--- config.mk ---
export PLATFORM = ihp-sg13g2
export DESIGN_NAME = rca8_word_sched
export DESIGN_NICKNAME = d
export VERILOG_FILES = /design/src/rtl/rca8_word_sched.sv
export SDC_FILE = /design/constraint.sdc
export NUM_CORES = 1
export LEC_CHECK = 0
export ABC_AREA = 0
export BUFFER_PORTS_ARGS = -buffer_cell sg13g2_buf_2
export CORE_ASPECT_RATIO = 1.1
export CORE_MARGIN = 20
export CORE_UTILIZATION = 30
export CTS_BUF_LIST = sg13g2_buf_8 sg13g2_buf_16
export CTS_CLUSTER_SIZE = 8
export DETAILED_ROUTE_END_ITERATION = 16
export PLACE_DENSITY = 0.58
export SYNTH_ARGS = -nofsm -noshare
export SYNTH_HDL_FRONTEND = slang
export SYNTH_SLANG_ARGS = --single-unit
--- constraint.sdc ---
create_clock -name clk -period 1.95 [get_ports clk]
set_clock_uncertainty 0.15 [all_clocks]
set_input_delay 0.195 -clock clk [delete_from_list [all_inputs] [get_ports clk]]
set_output_delay 0.195 -clock clk [all_outputs]
set_load 0.02 [all_outputs]
--- src/rtl/rca8_word_sched.sv ---
// Round-robin two-requester scheduler over one shared 8-bit ripple-carry slice, LSB byte first.
// Result valid WORDS cycles after accept; req*_ready stays low until the response is taken.

module rca8 (
   input  logic [7:0] a,
   input  logic [7:0] b,
   input  logic       cin,
   output logic [7:0] sum,
   output logic       cout
);
   logic [8:0] c;

   always_comb begin
      c    = '0;
      sum  = '0;
      c[0] = cin;
      for (int i = 0; i < 8; i++) begin
         sum[i]   = a[i] ^ b[i] ^ c[i];
         c[i + 1] = (a[i] & b[i]) | (c[i] & (a[i] ^ b[i]));
      end
      cout = c[8];
   end
endmodule

module rca8_word_sched #(
   parameter  int WORDS = 4,
   localparam int W     = 8 * WORDS
) (
   input  logic         clk,
   input  logic         rst,
   input  logic         req0_valid,
   output logic         req0_ready,
   input  logic [W-1:0] req0_a,
   input  logic [W-1:0] req0_b,
   input  logic         req0_cin,
   input  logic         req1_valid,
   output logic         req1_ready,
   input  logic [W-1:0] req1_a,
   input  logic [W-1:0] req1_b,
   input  logic         req1_cin,
   output logic         resp_valid,
   input  logic         resp_ready,
   output logic [W-1:0] resp_sum,
   output logic         resp_cout,
   output logic         resp_id
);
   localparam int            KW     = (WORDS > 1) ? $clog2(WORDS) : 1;
   localparam logic [KW-1:0] K_LAST = KW'(WORDS - 1);

   typedef enum logic [1:0] {IDLE, ADD, DONE} state_t;

   state_t                 state, state_nxt;
   logic                   last;
   logic [KW-1:0]          k;
   logic                   carry;
   logic [WORDS-1:0][7:0]  a_reg, b_reg, sum_reg;
   logic                   grant0, grant1, accept;
   logic [7:0]             slice_sum;
   logic                   slice_cout;

   rca8 u_slice (
      .a    (a_reg[k]),
      .b    (b_reg[k]),
      .cin  (carry),
      .sum  (slice_sum),
      .cout (slice_cout)
   );

   // On a tie the requester not granted last time wins.
   always_comb begin
      state_nxt = state;
      grant0    = 1'b0;
      grant1    = 1'b0;
      case (state)
         IDLE: begin
            if (!rst) begin
               grant0 = req0_valid && (!req1_valid || last);
               grant1 = req1_valid && (!req0_valid || !last);
               if (grant0 || grant1) state_nxt = ADD;
            end
         end
         ADD:     if (k == K_LAST) state_nxt = DONE;
         DONE:    if (resp_ready)  state_nxt = IDLE;
         default: state_nxt = IDLE;
      endcase
   end

   assign req0_ready = grant0;
   assign req1_ready = grant1;
   assign accept     = grant0 | grant1;
   assign resp_valid = (state == DONE);
   assign resp_sum   = sum_reg;

   always_ff @(posedge clk) begin
      if (rst) begin
         state     <= IDLE;
         last      <= 1'b1;
         k         <= '0;
         carry     <= 1'b0;
         a_reg     <= '0;
         b_reg     <= '0;
         sum_reg   <= '0;
         resp_cout <= 1'b0;
         resp_id   <= 1'b0;
      end else begin
         state <= state_nxt;
         if (accept) begin
            a_reg   <= grant1 ? req1_a   : req0_a;
            b_reg   <= grant1 ? req1_b   : req0_b;
            carry   <= grant1 ? req1_cin : req0_cin;
            resp_id <= grant1;
            last    <= grant1;
            k       <= '0;
         end
         if (state == ADD) begin
            sum_reg[k] <= slice_sum;
            carry      <= slice_cout;
            k          <= k + 1'b1;
            if (k == K_LAST) resp_cout <= slice_cout;
         end
      end
   end
endmodule

**Word level (Yosys, flattened, before mapping)**

Cells that the tools add are included.
Widths: inputs -> output; s select.

- Flip-flop bits (word level): 104
- RAM bits: 0
- Logic and storage cells: 103
- Output and inout port bits: 37
- Bits in latches: 0
- Memories kept: 0
- ROM bits: 0

- Shifts and indexed selects: 0
- Div/mod/pow operators: 0
- Bitwise logic cells: 41
- Add/subtract/negate cells: 1
- Multiplexer cells: 22
- $mul: 0
- Equal/unequal tests: 6
- Reductions and logical operators: 13
- Magnitude comparators: 2

Operators by type and width:

| cell | number |
|---|---|
| $mux 32 | 2 |
| $bmux 8 s2 | 2 |
| $bwmux 32 | 1 |
| $mux 8 | 3 |
| $and 1x1->1 | 16 |
| $demux 8 s2 | 1 |
| $xor 1x1->1 | 16 |
| $mux 2 | 5 |
| $or 1x1->1 | 9 |
| $mux 1 | 7 |
| $pmux 2 s3 | 1 |
| $eq 2x2->1 const B | 2 |
| $ne 2x2->1 const B | 2 |
| $logic_and 1x1->1 | 3 |
| $logic_not 1->1 | 3 |
| $logic_or 1x1->1 | 3 |
| $lt 2x3->1 const B | 1 |
| $reduce_and 3->1 | 1 |
| $add 2x1->2 const B | 1 |
| $eq 2x1->1 const B | 1 |
| $ge 2x1->1 const B | 1 |
| $logic_not 2->1 | 1 |
| $ne 2x1->1 const B | 1 |
| $reduce_and 2->1 | 1 |
| $reduce_bool 2->1 | 1 |

**Longest topological paths before layout**

Gate-level depths: netlist (run 1).

- Depth after elaboration: 20
- Depth in mapped cells: 9
- Gate-level depth less buffers: 7

**Hierarchy**

From an unflattened synthesis (run 1), not the netlist that was laid out.

- Cell total of the unflattened synthesis: 633
- Area, all modules: 10895.4 sq um

By module, submodules not included:

| module | sequential area each (sq um) | area an instance (sq um) | instances | cells each |
|---|---|---|---|---|
| rca8_word_sched | 5094.8 | 10177.0 | 1 | 564 |
| rca8 | 0.0 | 718.4 | 1 | 69 |

**Worst setup path before layout (run 1)**

OpenSTA, ideal clock, no wires.

- Kind: register to register
- Start point: register k[0]
- End point: register sum_reg (netlist bit resp_sum[7])
- Stages on the path, launching flop included: 9
- Required time: 1655 ps
- Buffers on the path: 1
- Period minus slack after synthesis: 1590 ps
- Path slack: 360 ps
- Data arrival time: 1295 ps
- Library setup time: 145 ps
- Cell sequence: dfrbpq_1 -> buf_16 -> mux4_1 -> xnor2_1 -> nor3_1 -> nand4_1 -> nand3_1 -> xnor2_1 -> a21oi_1

- Longest elaborated chain between the ends: 19

Ends and longest elaborated chain:

| what | RTL line | RTL |
|---|---|---|
| start, declared | 54 | `logic [KW-1:0] k;` |
| start signal, assigned | 118 | `k <= k + 1'b1;` |
| $bmux 8 s2, on equally long branches | 62, 63 |  |
| $mux 8, on equally long branches | 62, 63 |  |
| $xor 1x1->1 | 19 | `c[i + 1] = (a[i] & b[i]) \| (c[i] & (a[i] ^ b[i]));` |
| $and 1x1->1 | 19 |  |
| $or 1x1->1 | 19 |  |
| $and 1x1->1 | 19 |  |
| $or 1x1->1 | 19 |  |
| $and 1x1->1 | 19 |  |
| [3 not listed] | n/a |  |
| $and 1x1->1 | 19 |  |
| $or 1x1->1 | 19 |  |
| $and 1x1->1 | 19 |  |
| $or 1x1->1 | 19 |  |
| $and 1x1->1 | 19 |  |
| $or 1x1->1 | 19 |  |
| $xor 1x1->1 | 18 | `sum[i] = a[i] ^ b[i] ^ c[i];` |
| $bwmux 32 * | 116 | `sum_reg[k] <= slice_sum;` |
| end signal, assigned by index | 116 |  |
| end, declared | 56 | `logic [WORDS-1:0][7:0] a_reg, b_reg, sum_reg;` |

Every way passes the cells marked *; elsewhere a longest branch is shown, timed or not. The select of a mux whose other input is x is not followed.
A chain may end at the register's enable or synchronous reset.

**Worst setup path in the final report (run 1)**

- Start point: register k[0]
- End point: register sum_reg (netlist bit resp_sum[12])

- Longest elaborated chain between the ends: 13

Ends and longest elaborated chain:

| what | RTL line |
|---|---|
| $bmux 8 s2, on equally long branches | 62, 63 |
| $mux 8, on equally long branches | 62, 63 |
| $xor 1x1->1 | 19 |
| $and 1x1->1 | 19 |
| $or 1x1->1 | 19 |
| $and 1x1->1 | 19 |
| $or 1x1->1 | 19 |
| $and 1x1->1 | 19 |
| $or 1x1->1 | 19 |
| $and 1x1->1 | 19 |
| $or 1x1->1 | 19 |
| $xor 1x1->1 | 18 |
| $bwmux 32 * | 116 |

Marked as above.

==> impl_metrics.env, run 1 <==
export IMPL_grt_start_max_net_pins=17
export IMPL_crit_top_cell="o21ai_1"
export IMPL_fill_cells=2161
export IMPL_setup_viol=0
export IMPL_yosys_warnings=1
export IMPL_synth_seq_cells=104
export IMPL_fp_coreArea_sq_um=34300
export IMPL_final_setup_tns_ns=0
export IMPL_final_cells=921
export IMPL_regArea_sq_um=5090
export IMPL_cts_setup_buffers=0
export IMPL_htree_levels=4
export IMPL_sw_frac_of_total_pct=17.9
export IMPL_io_pins=172
export IMPL_required_ns=1.98
export IMPL_crit_chain="buf_8 -> mux4_1 -> a21oi_2 -> o21ai_1 -> nand3_1 -> o21ai_1 -> xor2_1 -> a21oi_1"
export IMPL_firstDrtPassIters=4
export IMPL_place_inst=889
export IMPL_p_switching_mw=0.991
export IMPL_syn_to_final_growth_pct=31.8
export IMPL_multi_input_area_sq_um=4850
export IMPL_p_comb_share_pct=10.9
export IMPL_start_kind="register"
export IMPL_io_buffers=171
export IMPL_p_leak_nw=1350
export IMPL_die_area_sq_um=51700
export IMPL_cts_made_buffers=17
export IMPL_min_period_over_period_pct=93.0
export IMPL_reg2reg_depth=8
export IMPL_die_h_microns=237
export IMPL_layout_common_cells="buf_2 (175), dfrbpq_1 (104), tiehi (104)"
export IMPL_taps=0
export IMPL_ir_drop_uv=6700
export IMPL_placed_cell_area_sq_um=13000
export IMPL_synthesis_instances=590
export IMPL_fmax_mhz=551
export IMPL_slowest_delay_ns=0.25
export IMPL_outcome="finished with violations"
export IMPL_crit_arrival_ns=1.85
export IMPL_fp_dieW_microns=219
export IMPL_gp_congestion=0.571
export IMPL_drv_slew=0
export IMPL_root_buffer="buf_8"
export IMPL_insertion_delay_ns=0.31
export IMPL_cts_tree="built"
export IMPL_yosysTopAreaCell="dfrbpq_1"
export IMPL_worst_pin_slew_ns=0.371
export IMPL_post_dp_hpwl_microns=21300
export IMPL_routed_via_density=5.49
export IMPL_initial_core_util_pct=30.7
export IMPL_path_class="reg2reg"
export IMPL_yosysTopAreaCellShare_pct=48.3
export IMPL_grt_pass1_vias=5423
export IMPL_clock_tree_buffer_depth=2
export IMPL_seqPwrFrac_pct=55.1
export IMPL_endpoint_kind="register"
export IMPL_wl_microns=25700
export IMPL_num_rows=51
export IMPL_cp_num_cells=8
export IMPL_drt_iter0_drc=195
export IMPL_crit_slowest_cell="mux4_1"
export IMPL_antenna_found_initial=0
export IMPL_syn_area_sq_um=10500
export IMPL_yosysUniqueCellTypes=31
export IMPL_period_minus_slack_ns=1.81
export IMPL_drive_gt1_share_pct=21.7
export IMPL_violations="max-fanout violations"
export IMPL_grtUsageTotal_pct=6.62
export IMPL_clock_sinks=104
export IMPL_vias=5055
export IMPL_mostFrequentLayoutCell="buf_2"
export IMPL_clk_pin_slew_ns=0.03
export IMPL_drcViolationCount=0
export IMPL_path_buf_inv=1
export IMPL_grt_pass1_wl_microns=37900
export IMPL_synth_seq_area_share_pct=48.3
export IMPL_whs_path_depth=3
export IMPL_cap_violations=0
export IMPL_postLayoutCellArea_sq_um=13900
export IMPL_clkPwrFrac_pct=34.1
export IMPL_ant_nets=0
export IMPL_netlist_top_cells_area="dfrbpq_1 (48%), mux2_1 (9.8%), a22oi_1 (6.1%)"
export IMPL_diodes=0
export IMPL_cp_max_fo=8
export IMPL_slew_headroom_pct=85.2
export IMPL_layout_nets=1050
export IMPL_power_mw=5.54
export IMPL_hp_class="in2reg"
export IMPL_avgRoutedWirePerCell_microns=28.0
export IMPL_syn_avg_cell_area_sq_um=17.9
export IMPL_intPower_mw=4.54
export IMPL_finalHoldViolCount=0
export IMPL_cellPowerDensity_nw_per_um2=399
export IMPL_drv_fanout=1
export IMPL_grt_overflow=0
export IMPL_rsz0062_at_grt="no"
export IMPL_critPathTopFamily="compound AO/OA/AOI/OAI gates"
-- per-stage QoR --
step	setup WS [ns]	util, %	hold WS [ns]
2_1_floorplan	0.360	-	0.132
3_3_place_gp	0.196	37.8	0.138
3_5_place_dp	0.129	37.8	0.140
4_1_cts	0.0990	40.4	0.000396
5_1_grt	0.00265	40.5	0.00182
6_report	0.136	40.5	0.0107
-- layer usage --
layer / track usage (%) / wire length, microns / up-vias
Metal1: - / - / 2757
Metal2: 16.1 / 13600 / 2241
Metal3: 11.0 / 11800 / 57
Metal4: 0 / 326 / 0
Metal5: 0 / 0 / -
-- kinds of logic (layout without fill, tap and decap cells) --
logic type / Yosys count / after routing / synth area share (%)
other cells: 1 / 104 / 0.0689
buf+inv: 71 / 299 / 5.66
simple gates: 186 / 186 / 14.5
mux: 74 / 74 / 15.8
flops: 104 / 104 / 48.3
compound gates: 140 / 140 / 13.7
xor+xnor: 14 / 14 / 1.93
-- cell usage after synthesis (all sizes together) --
cell type	n
dfrbpq	104
nor2	72
a22oi	59
mux2	58
buf	51
nand2	49
o21ai	36
a21oi	32
inv	20
nand2b	18
mux4	16
nand3	14
a221oi	10
xnor2	10
and3	8
nor3	7
nand3b	5
xor2	4
a21o	3
nand4	3
nor2b	3
or2	3
and2	2
nor4	1
or3	1
tiehi	1
-- final timing paths --
check,to,startpoint,slack [ns]
setup / recovery,resp_sum[12],k[0],0.14
hold / removal,a_reg[17],req1_a[17],0.01
setup reg to reg,resp_sum[12],k[0],0.14
hold reg to reg,resp_sum[16],resp_sum[16],0.15
-- power by group through the flow --
stage          sequential (mW)  combinational (mW)  clock [mW]
2_1_floorplan             3.07               0.373           0
6_report                  3.05               0.601        1.89
3_3_place_gp              3.08               0.586           0
3_5_place_dp              3.08               0.595           0
5_1_grt                   3.06               0.667        1.99
4_1_cts                   3.05               0.605        1.92
-- worst register-to-register path, stage delays in order, from the launching register on --
cell and delay, ns:
dfrbpq_1 0.20, buf_8 0.11, mux4_1 0.25, a21oi_2 0.08, o21ai_1 0.18, nand3_1 0.18
o21ai_1 0.22, xor2_1 0.23, a21oi_1 0.10
-- cell type report --
class,instances,share of cell area [%]
Sequential cell,104,36.7
Multi-Input combinational cell,414,34.9
Timing Repair Buffer,254,16.5
Tie cell,104,5.44
Clock buffer,17,5.40
Inverter,20,0.784
Clock inverter,8,0.314
-- repair_timing --
action | in CTS | in global routing
setup endpoints to repair | 0 | 1
endpoints found under the hold margin | 6 | 0
resized for setup | 0 | 1
hold buffers | 7 | 0
(Power assumes the default switching activity.)
==> run 2, diff against run 1 <==
==> constraint.sdc (replaced) <==
create_clock -name clk -period 1.95 [get_ports clk]
set_clock_uncertainty 0.15 [all_clocks]
set_input_delay 0.0975 -clock clk [delete_from_list [all_inputs] [get_ports clk]]
set_output_delay 0.0975 -clock clk [all_outputs]
set_load 0.02 [all_outputs]
==> run 2 against run 1 <==
  * The run still ends with max-fanout violations unresolved
  * Routed wire length up 8.6%
  * Flip-flop and latch count unchanged
  * Sequential power about the same
  * Critical path depth unchanged
  * Clock power is essentially flat
  * Sequential share of layout area is 4.7 points lower
  * Power grew 2.7%
  * Register-to-register slack got worse by 0.05 ns
  * Combinational power up 27%
  * Critical endpoint is now resp_sum[20]
  * Largest power group unchanged
  * Highest routed layer unchanged
==> impl_metrics.env, run 2 (synthesis results as in run 1) <==
export IMPL_cap_violations=0
export IMPL_drt_iter0_drc=274
export IMPL_drv_slew=0
export IMPL_cellPowerDensity_nw_per_um2=358
export IMPL_drcViolationCount=0
export IMPL_postLayoutCellArea_sq_um=15900
export IMPL_grt_pass1_wl_microns=41600
export IMPL_drive_gt1_share_pct=19.3
export IMPL_grt_overflow=0
export IMPL_outcome="finished with violations"
export IMPL_crit_arrival_ns=1.90
export IMPL_crit_start="k[1]"
export IMPL_io_pins=172
export IMPL_r2r_start="k[1]"
export IMPL_critPathTopFamily="compound AO/OA/AOI/OAI gates"
export IMPL_cp_max_fo=8
export IMPL_clock_sinks=104
export IMPL_htree_levels=4
export IMPL_routed_via_density=5.38
export IMPL_fmax_mhz=536
export IMPL_violations="max-fanout violations"
export IMPL_initial_core_util_pct=30.7
export IMPL_fp_coreArea_sq_um=34300
export IMPL_slew_headroom_pct=88.0
export IMPL_layout_common_cells="buf_2 (176), dlygate4sd3_1 (130), dfrbpq_1 (104), tiehi (104), nor2_1 (72)"
export IMPL_reg2reg_depth=8
export IMPL_rsz0062_at_grt="yes"
export IMPL_vias=5632
export IMPL_grtUsageTotal_pct=7.18
export IMPL_cts_tree="built"
export IMPL_path_buf_inv=1
export IMPL_clk_pin_slew_ns=0.03
export IMPL_post_dp_hpwl_microns=20900
export IMPL_wl_microns=28000
export IMPL_drv_fanout=1
export IMPL_r2r_end="resp_sum[20]"
export IMPL_grt_pass1_vias=5934
export IMPL_die_h_microns=237
export IMPL_die_area_sq_um=51700
export IMPL_grt_start_max_net_pins=17
export IMPL_crit_slowest_cell="dfrbpq_1"
export IMPL_place_inst=891
export IMPL_crit_top_cell="o21ai_1"
export IMPL_ant_nets=0
export IMPL_taps=0
export IMPL_fp_dieW_microns=219
export IMPL_mostFrequentLayoutCell="buf_2"
export IMPL_clock_tree_buffer_depth=2
export IMPL_insertion_delay_ns=0.31
export IMPL_placed_cell_area_sq_um=13000
export IMPL_root_buffer="buf_8"
export IMPL_period_minus_slack_ns=1.87
export IMPL_syn_to_final_growth_pct=51.0
export IMPL_hold_start="req1_valid"
export IMPL_firstDrtPassIters=4
export IMPL_antenna_found_initial=0
export IMPL_timing_hold_ws_ns=0.0337
export IMPL_min_period_over_period_pct=95.6
export IMPL_cts_made_buffers=17
export IMPL_start_kind="register"
export IMPL_final_cells=1046
export IMPL_endpoint_kind="register"
export IMPL_worst_pin_slew_ns=0.300
export IMPL_io_buffers=171
export IMPL_path_class="reg2reg"
export IMPL_r2r_slack_ns=0.08
export IMPL_slowest_delay_ns=0.26
export IMPL_diodes=0
export IMPL_ir_drop_uv=4820
export IMPL_p_leak_nw=1270
export IMPL_avgRoutedWirePerCell_microns=26.7
export IMPL_cts_setup_buffers=0
export IMPL_layout_nets=1175
export IMPL_hp_class="in2reg"
export IMPL_min_to="resp_id"
export IMPL_whs_path_depth=5
export IMPL_setup_viol=0
export IMPL_gp_congestion=0.571
export IMPL_crit_chain="buf_4 -> mux4_1 -> a21oi_2 -> o21ai_1 -> nand3_1 -> o21ai_1 -> xor2_1 -> a21oi_1"
export IMPL_finalHoldViolCount=0
export IMPL_num_rows=51
export IMPL_required_ns=1.99
run 2: changes by cell type in the layout (fill, tap and decap cells not counted), sizes merged:
cell,previous run,this run
dlygate4sd3,7,130
buf,264,266
run 2: layout make-up:
cell class | count | area (sq um)
Multi-Input combinational cell | 414 | 4850
Timing Repair Buffer | 379 | 4310
Tie cell | 104 | 755
Inverter | 20 | 109
Clock buffer | 17 | 749
Fill cell | 1992 | 18400
Sequential cell | 104 | 5090
Clock inverter | 8 | 43.5
run 2: metrics by stage:
stage | setup TNS (ns) | setup WS, ns | utilization, % | total power, mW
floorplan | 0 | 0.360 | - | 3.44
global placement | 0 | 0.145 | 37.8 | 3.67
detailed placement | 0 | 0.0812 | 37.8 | 3.67
CTS | 0 | 0.0351 | 46.3 | 5.73
global route | -0.0111 | -0.0111 | 46.3 | 5.89
finish | 0 | 0.0849 | 46.3 | 5.69
run 2: worst register-to-register path, stage by stage, from the launching register on:
cell      delay, ns
dfrbpq_1       0.26
buf_4          0.17
mux4_1         0.15
a21oi_2        0.08
o21ai_1        0.20
nand3_1        0.20
o21ai_1        0.20
xor2_1         0.23
a21oi_1        0.11
run 2: routing by layer:
| metal | GRT usage [%] | up-vias | wire length (microns) |
|---|---|---|---|
| Metal4 | 0.121 | 0 | 464 |
| Metal2 | 18.0 | 2526 | 15200 |
| Metal5 | 0 | - | 0 |
| Metal1 | - | 3017 | - |
| Metal3 | 11.3 | 89 | 12300 |
run 2: power by group:
group	internal, mW	total (mW)	switching [mW]
Sequential	3.01	3.05	0.0396
Clock	1.24	1.88	0.632
Combinational	0.432	0.766	0.334
Total	4.68	5.69	1.01
run 2: timing repair:
action | in CTS | in global routing
hold buffers | 130 | 0
resized for setup | 0 | 1
setup endpoints to repair | 0 | 11
hold endpoints to repair | 66 | 0
run 2: how the worst max path moves through the flow:
stage          cells after the start  slack, ns           end
2_1_floorplan                      8       0.36   resp_sum[7]
3_3_place_gp                       9       0.15   resp_sum[7]
3_5_place_dp                       8       0.08  resp_sum[20]
4_1_cts                           10       0.04      a_reg[8]
5_1_grt                            9      -0.01  resp_sum[22]
6_report                           8       0.08  resp_sum[20]
==> run 3, diff against run 2 <==
- REMOVE_ABC_BUFFERS: default -> 1
==> run 3 against run 2 <==
  * The flow still finishes with violations (max-fanout violations)
  * Clock power hardly changed
  * Clock-buffer cell count is the same
  * Hold slack got worse by 0.016 ns
  * Combinational power is 3.8% higher
  * Critical path depth increased by 1
  * Die area unchanged
==> impl_metrics.env, run 3 (synthesis results as in run 1) <==
export IMPL_finalHoldViolCount=0
export IMPL_outcome="finished with violations"
export IMPL_crit_chain="nor3_2 -> nand3_1 -> buf_4 -> buf_4 -> buf_1 -> mux2_1 -> dlygate4sd3_1 -> a22oi_1 -> nor2_1"
export IMPL_drv_fanout=1
export IMPL_firstDrtPassIters=4
export IMPL_fp_coreArea_sq_um=34300
export IMPL_setup_viol=0
export IMPL_avgRoutedWirePerCell_microns=26.0
export IMPL_insertion_delay_ns=0.31
export IMPL_cap_violations=0
export IMPL_cp_max_fo=8
export IMPL_rsz0062_at_grt="yes"
export IMPL_cp_num_cells=9
export IMPL_slew_headroom_pct=86.9
export IMPL_placed_cell_area_sq_um=13100
export IMPL_cts_made_buffers=17
export IMPL_initial_core_util_pct=30.7
export IMPL_vias=5647
export IMPL_clk_pin_slew_ns=0.03
export IMPL_taps=0
export IMPL_p_leak_nw=1270
export IMPL_grt_pass1_wl_microns=40700
export IMPL_fin_ws_ns=0.130
export IMPL_crit_arrival_ns=1.86
export IMPL_ir_drop_uv=4880
export IMPL_grt_start_max_net_pins=17
export IMPL_wl_microns=27300
export IMPL_post_dp_hpwl_microns=20900
export IMPL_cellPowerDensity_nw_per_um2=358
export IMPL_cts_tree="built"
export IMPL_fill_cells=2021
export IMPL_drv_slew=0
export IMPL_io_pins=172
export IMPL_drcViolationCount=0
export IMPL_gp_congestion=0.551
export IMPL_pre_cts_slack_ns=0.150
export IMPL_violations="max-fanout violations"
export IMPL_reg2reg_depth=9
export IMPL_hp_class="in2reg"
export IMPL_required_ns=1.98
export IMPL_grtUsageTotal_pct=6.97
export IMPL_die_area_sq_um=51700
export IMPL_endpoint_kind="register"
export IMPL_r2r_end="a_reg[19]"
export IMPL_drive_gt1_share_pct=20.6
export IMPL_die_h_microns=237
export IMPL_r2r_slack_ns=0.13
export IMPL_clock_tree_buffer_depth=2
export IMPL_critPathTopFamily="buffers and inverters"
export IMPL_routed_via_density=5.39
export IMPL_worstSetupEndpoint="a_reg[19]"
export IMPL_r2r_start="state[0]"
export IMPL_path_buf_inv=4
export IMPL_layout_common_cells="buf_2 (185), dlygate4sd3_1 (130), dfrbpq_1 (104), tiehi (104), nor2_1 (72)"
export IMPL_num_rows=51
export IMPL_clock_sinks=104
export IMPL_drt_iter0_drc=184
export IMPL_syn_to_final_growth_pct=51.8
export IMPL_crit_top_cell="buf_4"
export IMPL_root_buffer="buf_8"
export IMPL_hold_start="rst"
export IMPL_fp_dieW_microns=219
export IMPL_crit_start="state[0]"
export IMPL_mostFrequentLayoutCell="buf_2"
export IMPL_diodes=0
export IMPL_postLayoutCellArea_sq_um=16000
export IMPL_grt_pass1_vias=5833
export IMPL_path_class="reg2reg"
export IMPL_period_minus_slack_ns=1.82
export IMPL_worst_pin_slew_ns=0.328
export IMPL_ant_nets=0
export IMPL_start_kind="register"
export IMPL_grt_overflow=0
export IMPL_layout_nets=1177
export IMPL_fmax_mhz=549
export IMPL_min_period_over_period_pct=93.3
export IMPL_htree_levels=4
export IMPL_io_buffers=171
export IMPL_slowest_delay_ns=0.39
export IMPL_antenna_found_initial=0
export IMPL_crit_slowest_cell="dlygate4sd3_1"
-- run 3: cell count changes in the layout (fill, tap and decap cells not counted) --
cell | previous run | this run
buf_4 | 4 | 7
buf_8 | 3 | 5
buf_2 | 176 | 185
buf_1 | 67 | 55
-- run 3: worst register-to-register path, delay by kind of cell, from the launching register on --
| kind | cells | stage delay (ns) |
|---|---|---|
| AOI/OAI and AO/OA | 1 | 0.08 |
| buffers and inverters | 4 | 0.79 |
| DFF | 1 | 0.20 |
| muxes | 1 | 0.16 |
| and+or+nand+nor | 3 | 0.33 |
-- run 3: per-layer routing --
metal / part of all wire (%) / global-route usage, % / vias up / routed length, microns
Metal3: 43 / 10.8 / 66 / 11600
Metal5: 0.037 / 0 / - / 10
Metal2: 56 / 17.9 / 2562 / 15300
Metal1: - / - / 3016 / -
Metal4: 1.2 / 0 / 3 / 318
-- run 3: cell type report --
| class | instances | area [sq um] | area share, % |
|---|---|---|---|
| timing repair buffer | 381 | 4400 | 27.5 |
| multi-input combinational | 414 | 4850 | 30.3 |
| inverter | 20 | 109 | 0.681 |
| tie | 104 | 755 | 4.72 |
| sequential | 104 | 5090 | 31.9 |
| clock inverter | 8 | 43.5 | 0.272 |
| clock buffer | 17 | 749 | 4.68 |
-- run 3: worst min-delay path by stage --
stage	end	cells past startpoint
global placement	resp_sum[19]	2
global route	resp_sum[5]	3
CTS	resp_sum[13]	3
detailed placement	resp_sum[19]	2
finish	resp_sum[13]	3
floorplan	carry	1
-- run 3: through the flow --
step,power (mW),utilization [%],TNS [ns],cells,hold slack (ns)
floorplan,3.43,-,-97.14,642,0.000217
global placement,3.67,38.0,0,891,0.132
detailed placement,3.68,38.0,0,891,0.131
CTS,5.75,46.5,0,1046,0.0190
global route,5.91,46.6,-0.0101,1048,0.0289
finish,5.72,46.6,0,1048,0.0176
-- run 3: timing repair --
action,CTS,global route
hold buffers,130,0
gates resized for setup,0,3
endpoints found under the setup margin,0,40
hold endpoints to repair,67,0
setup buffers,0,2
-- run 3: power breakdown --
group	switching (mW)	internal, mW
combinational	0.333	0.462
clock	0.637	1.24
sequential	0.0395	3.01
total	1.01	4.71
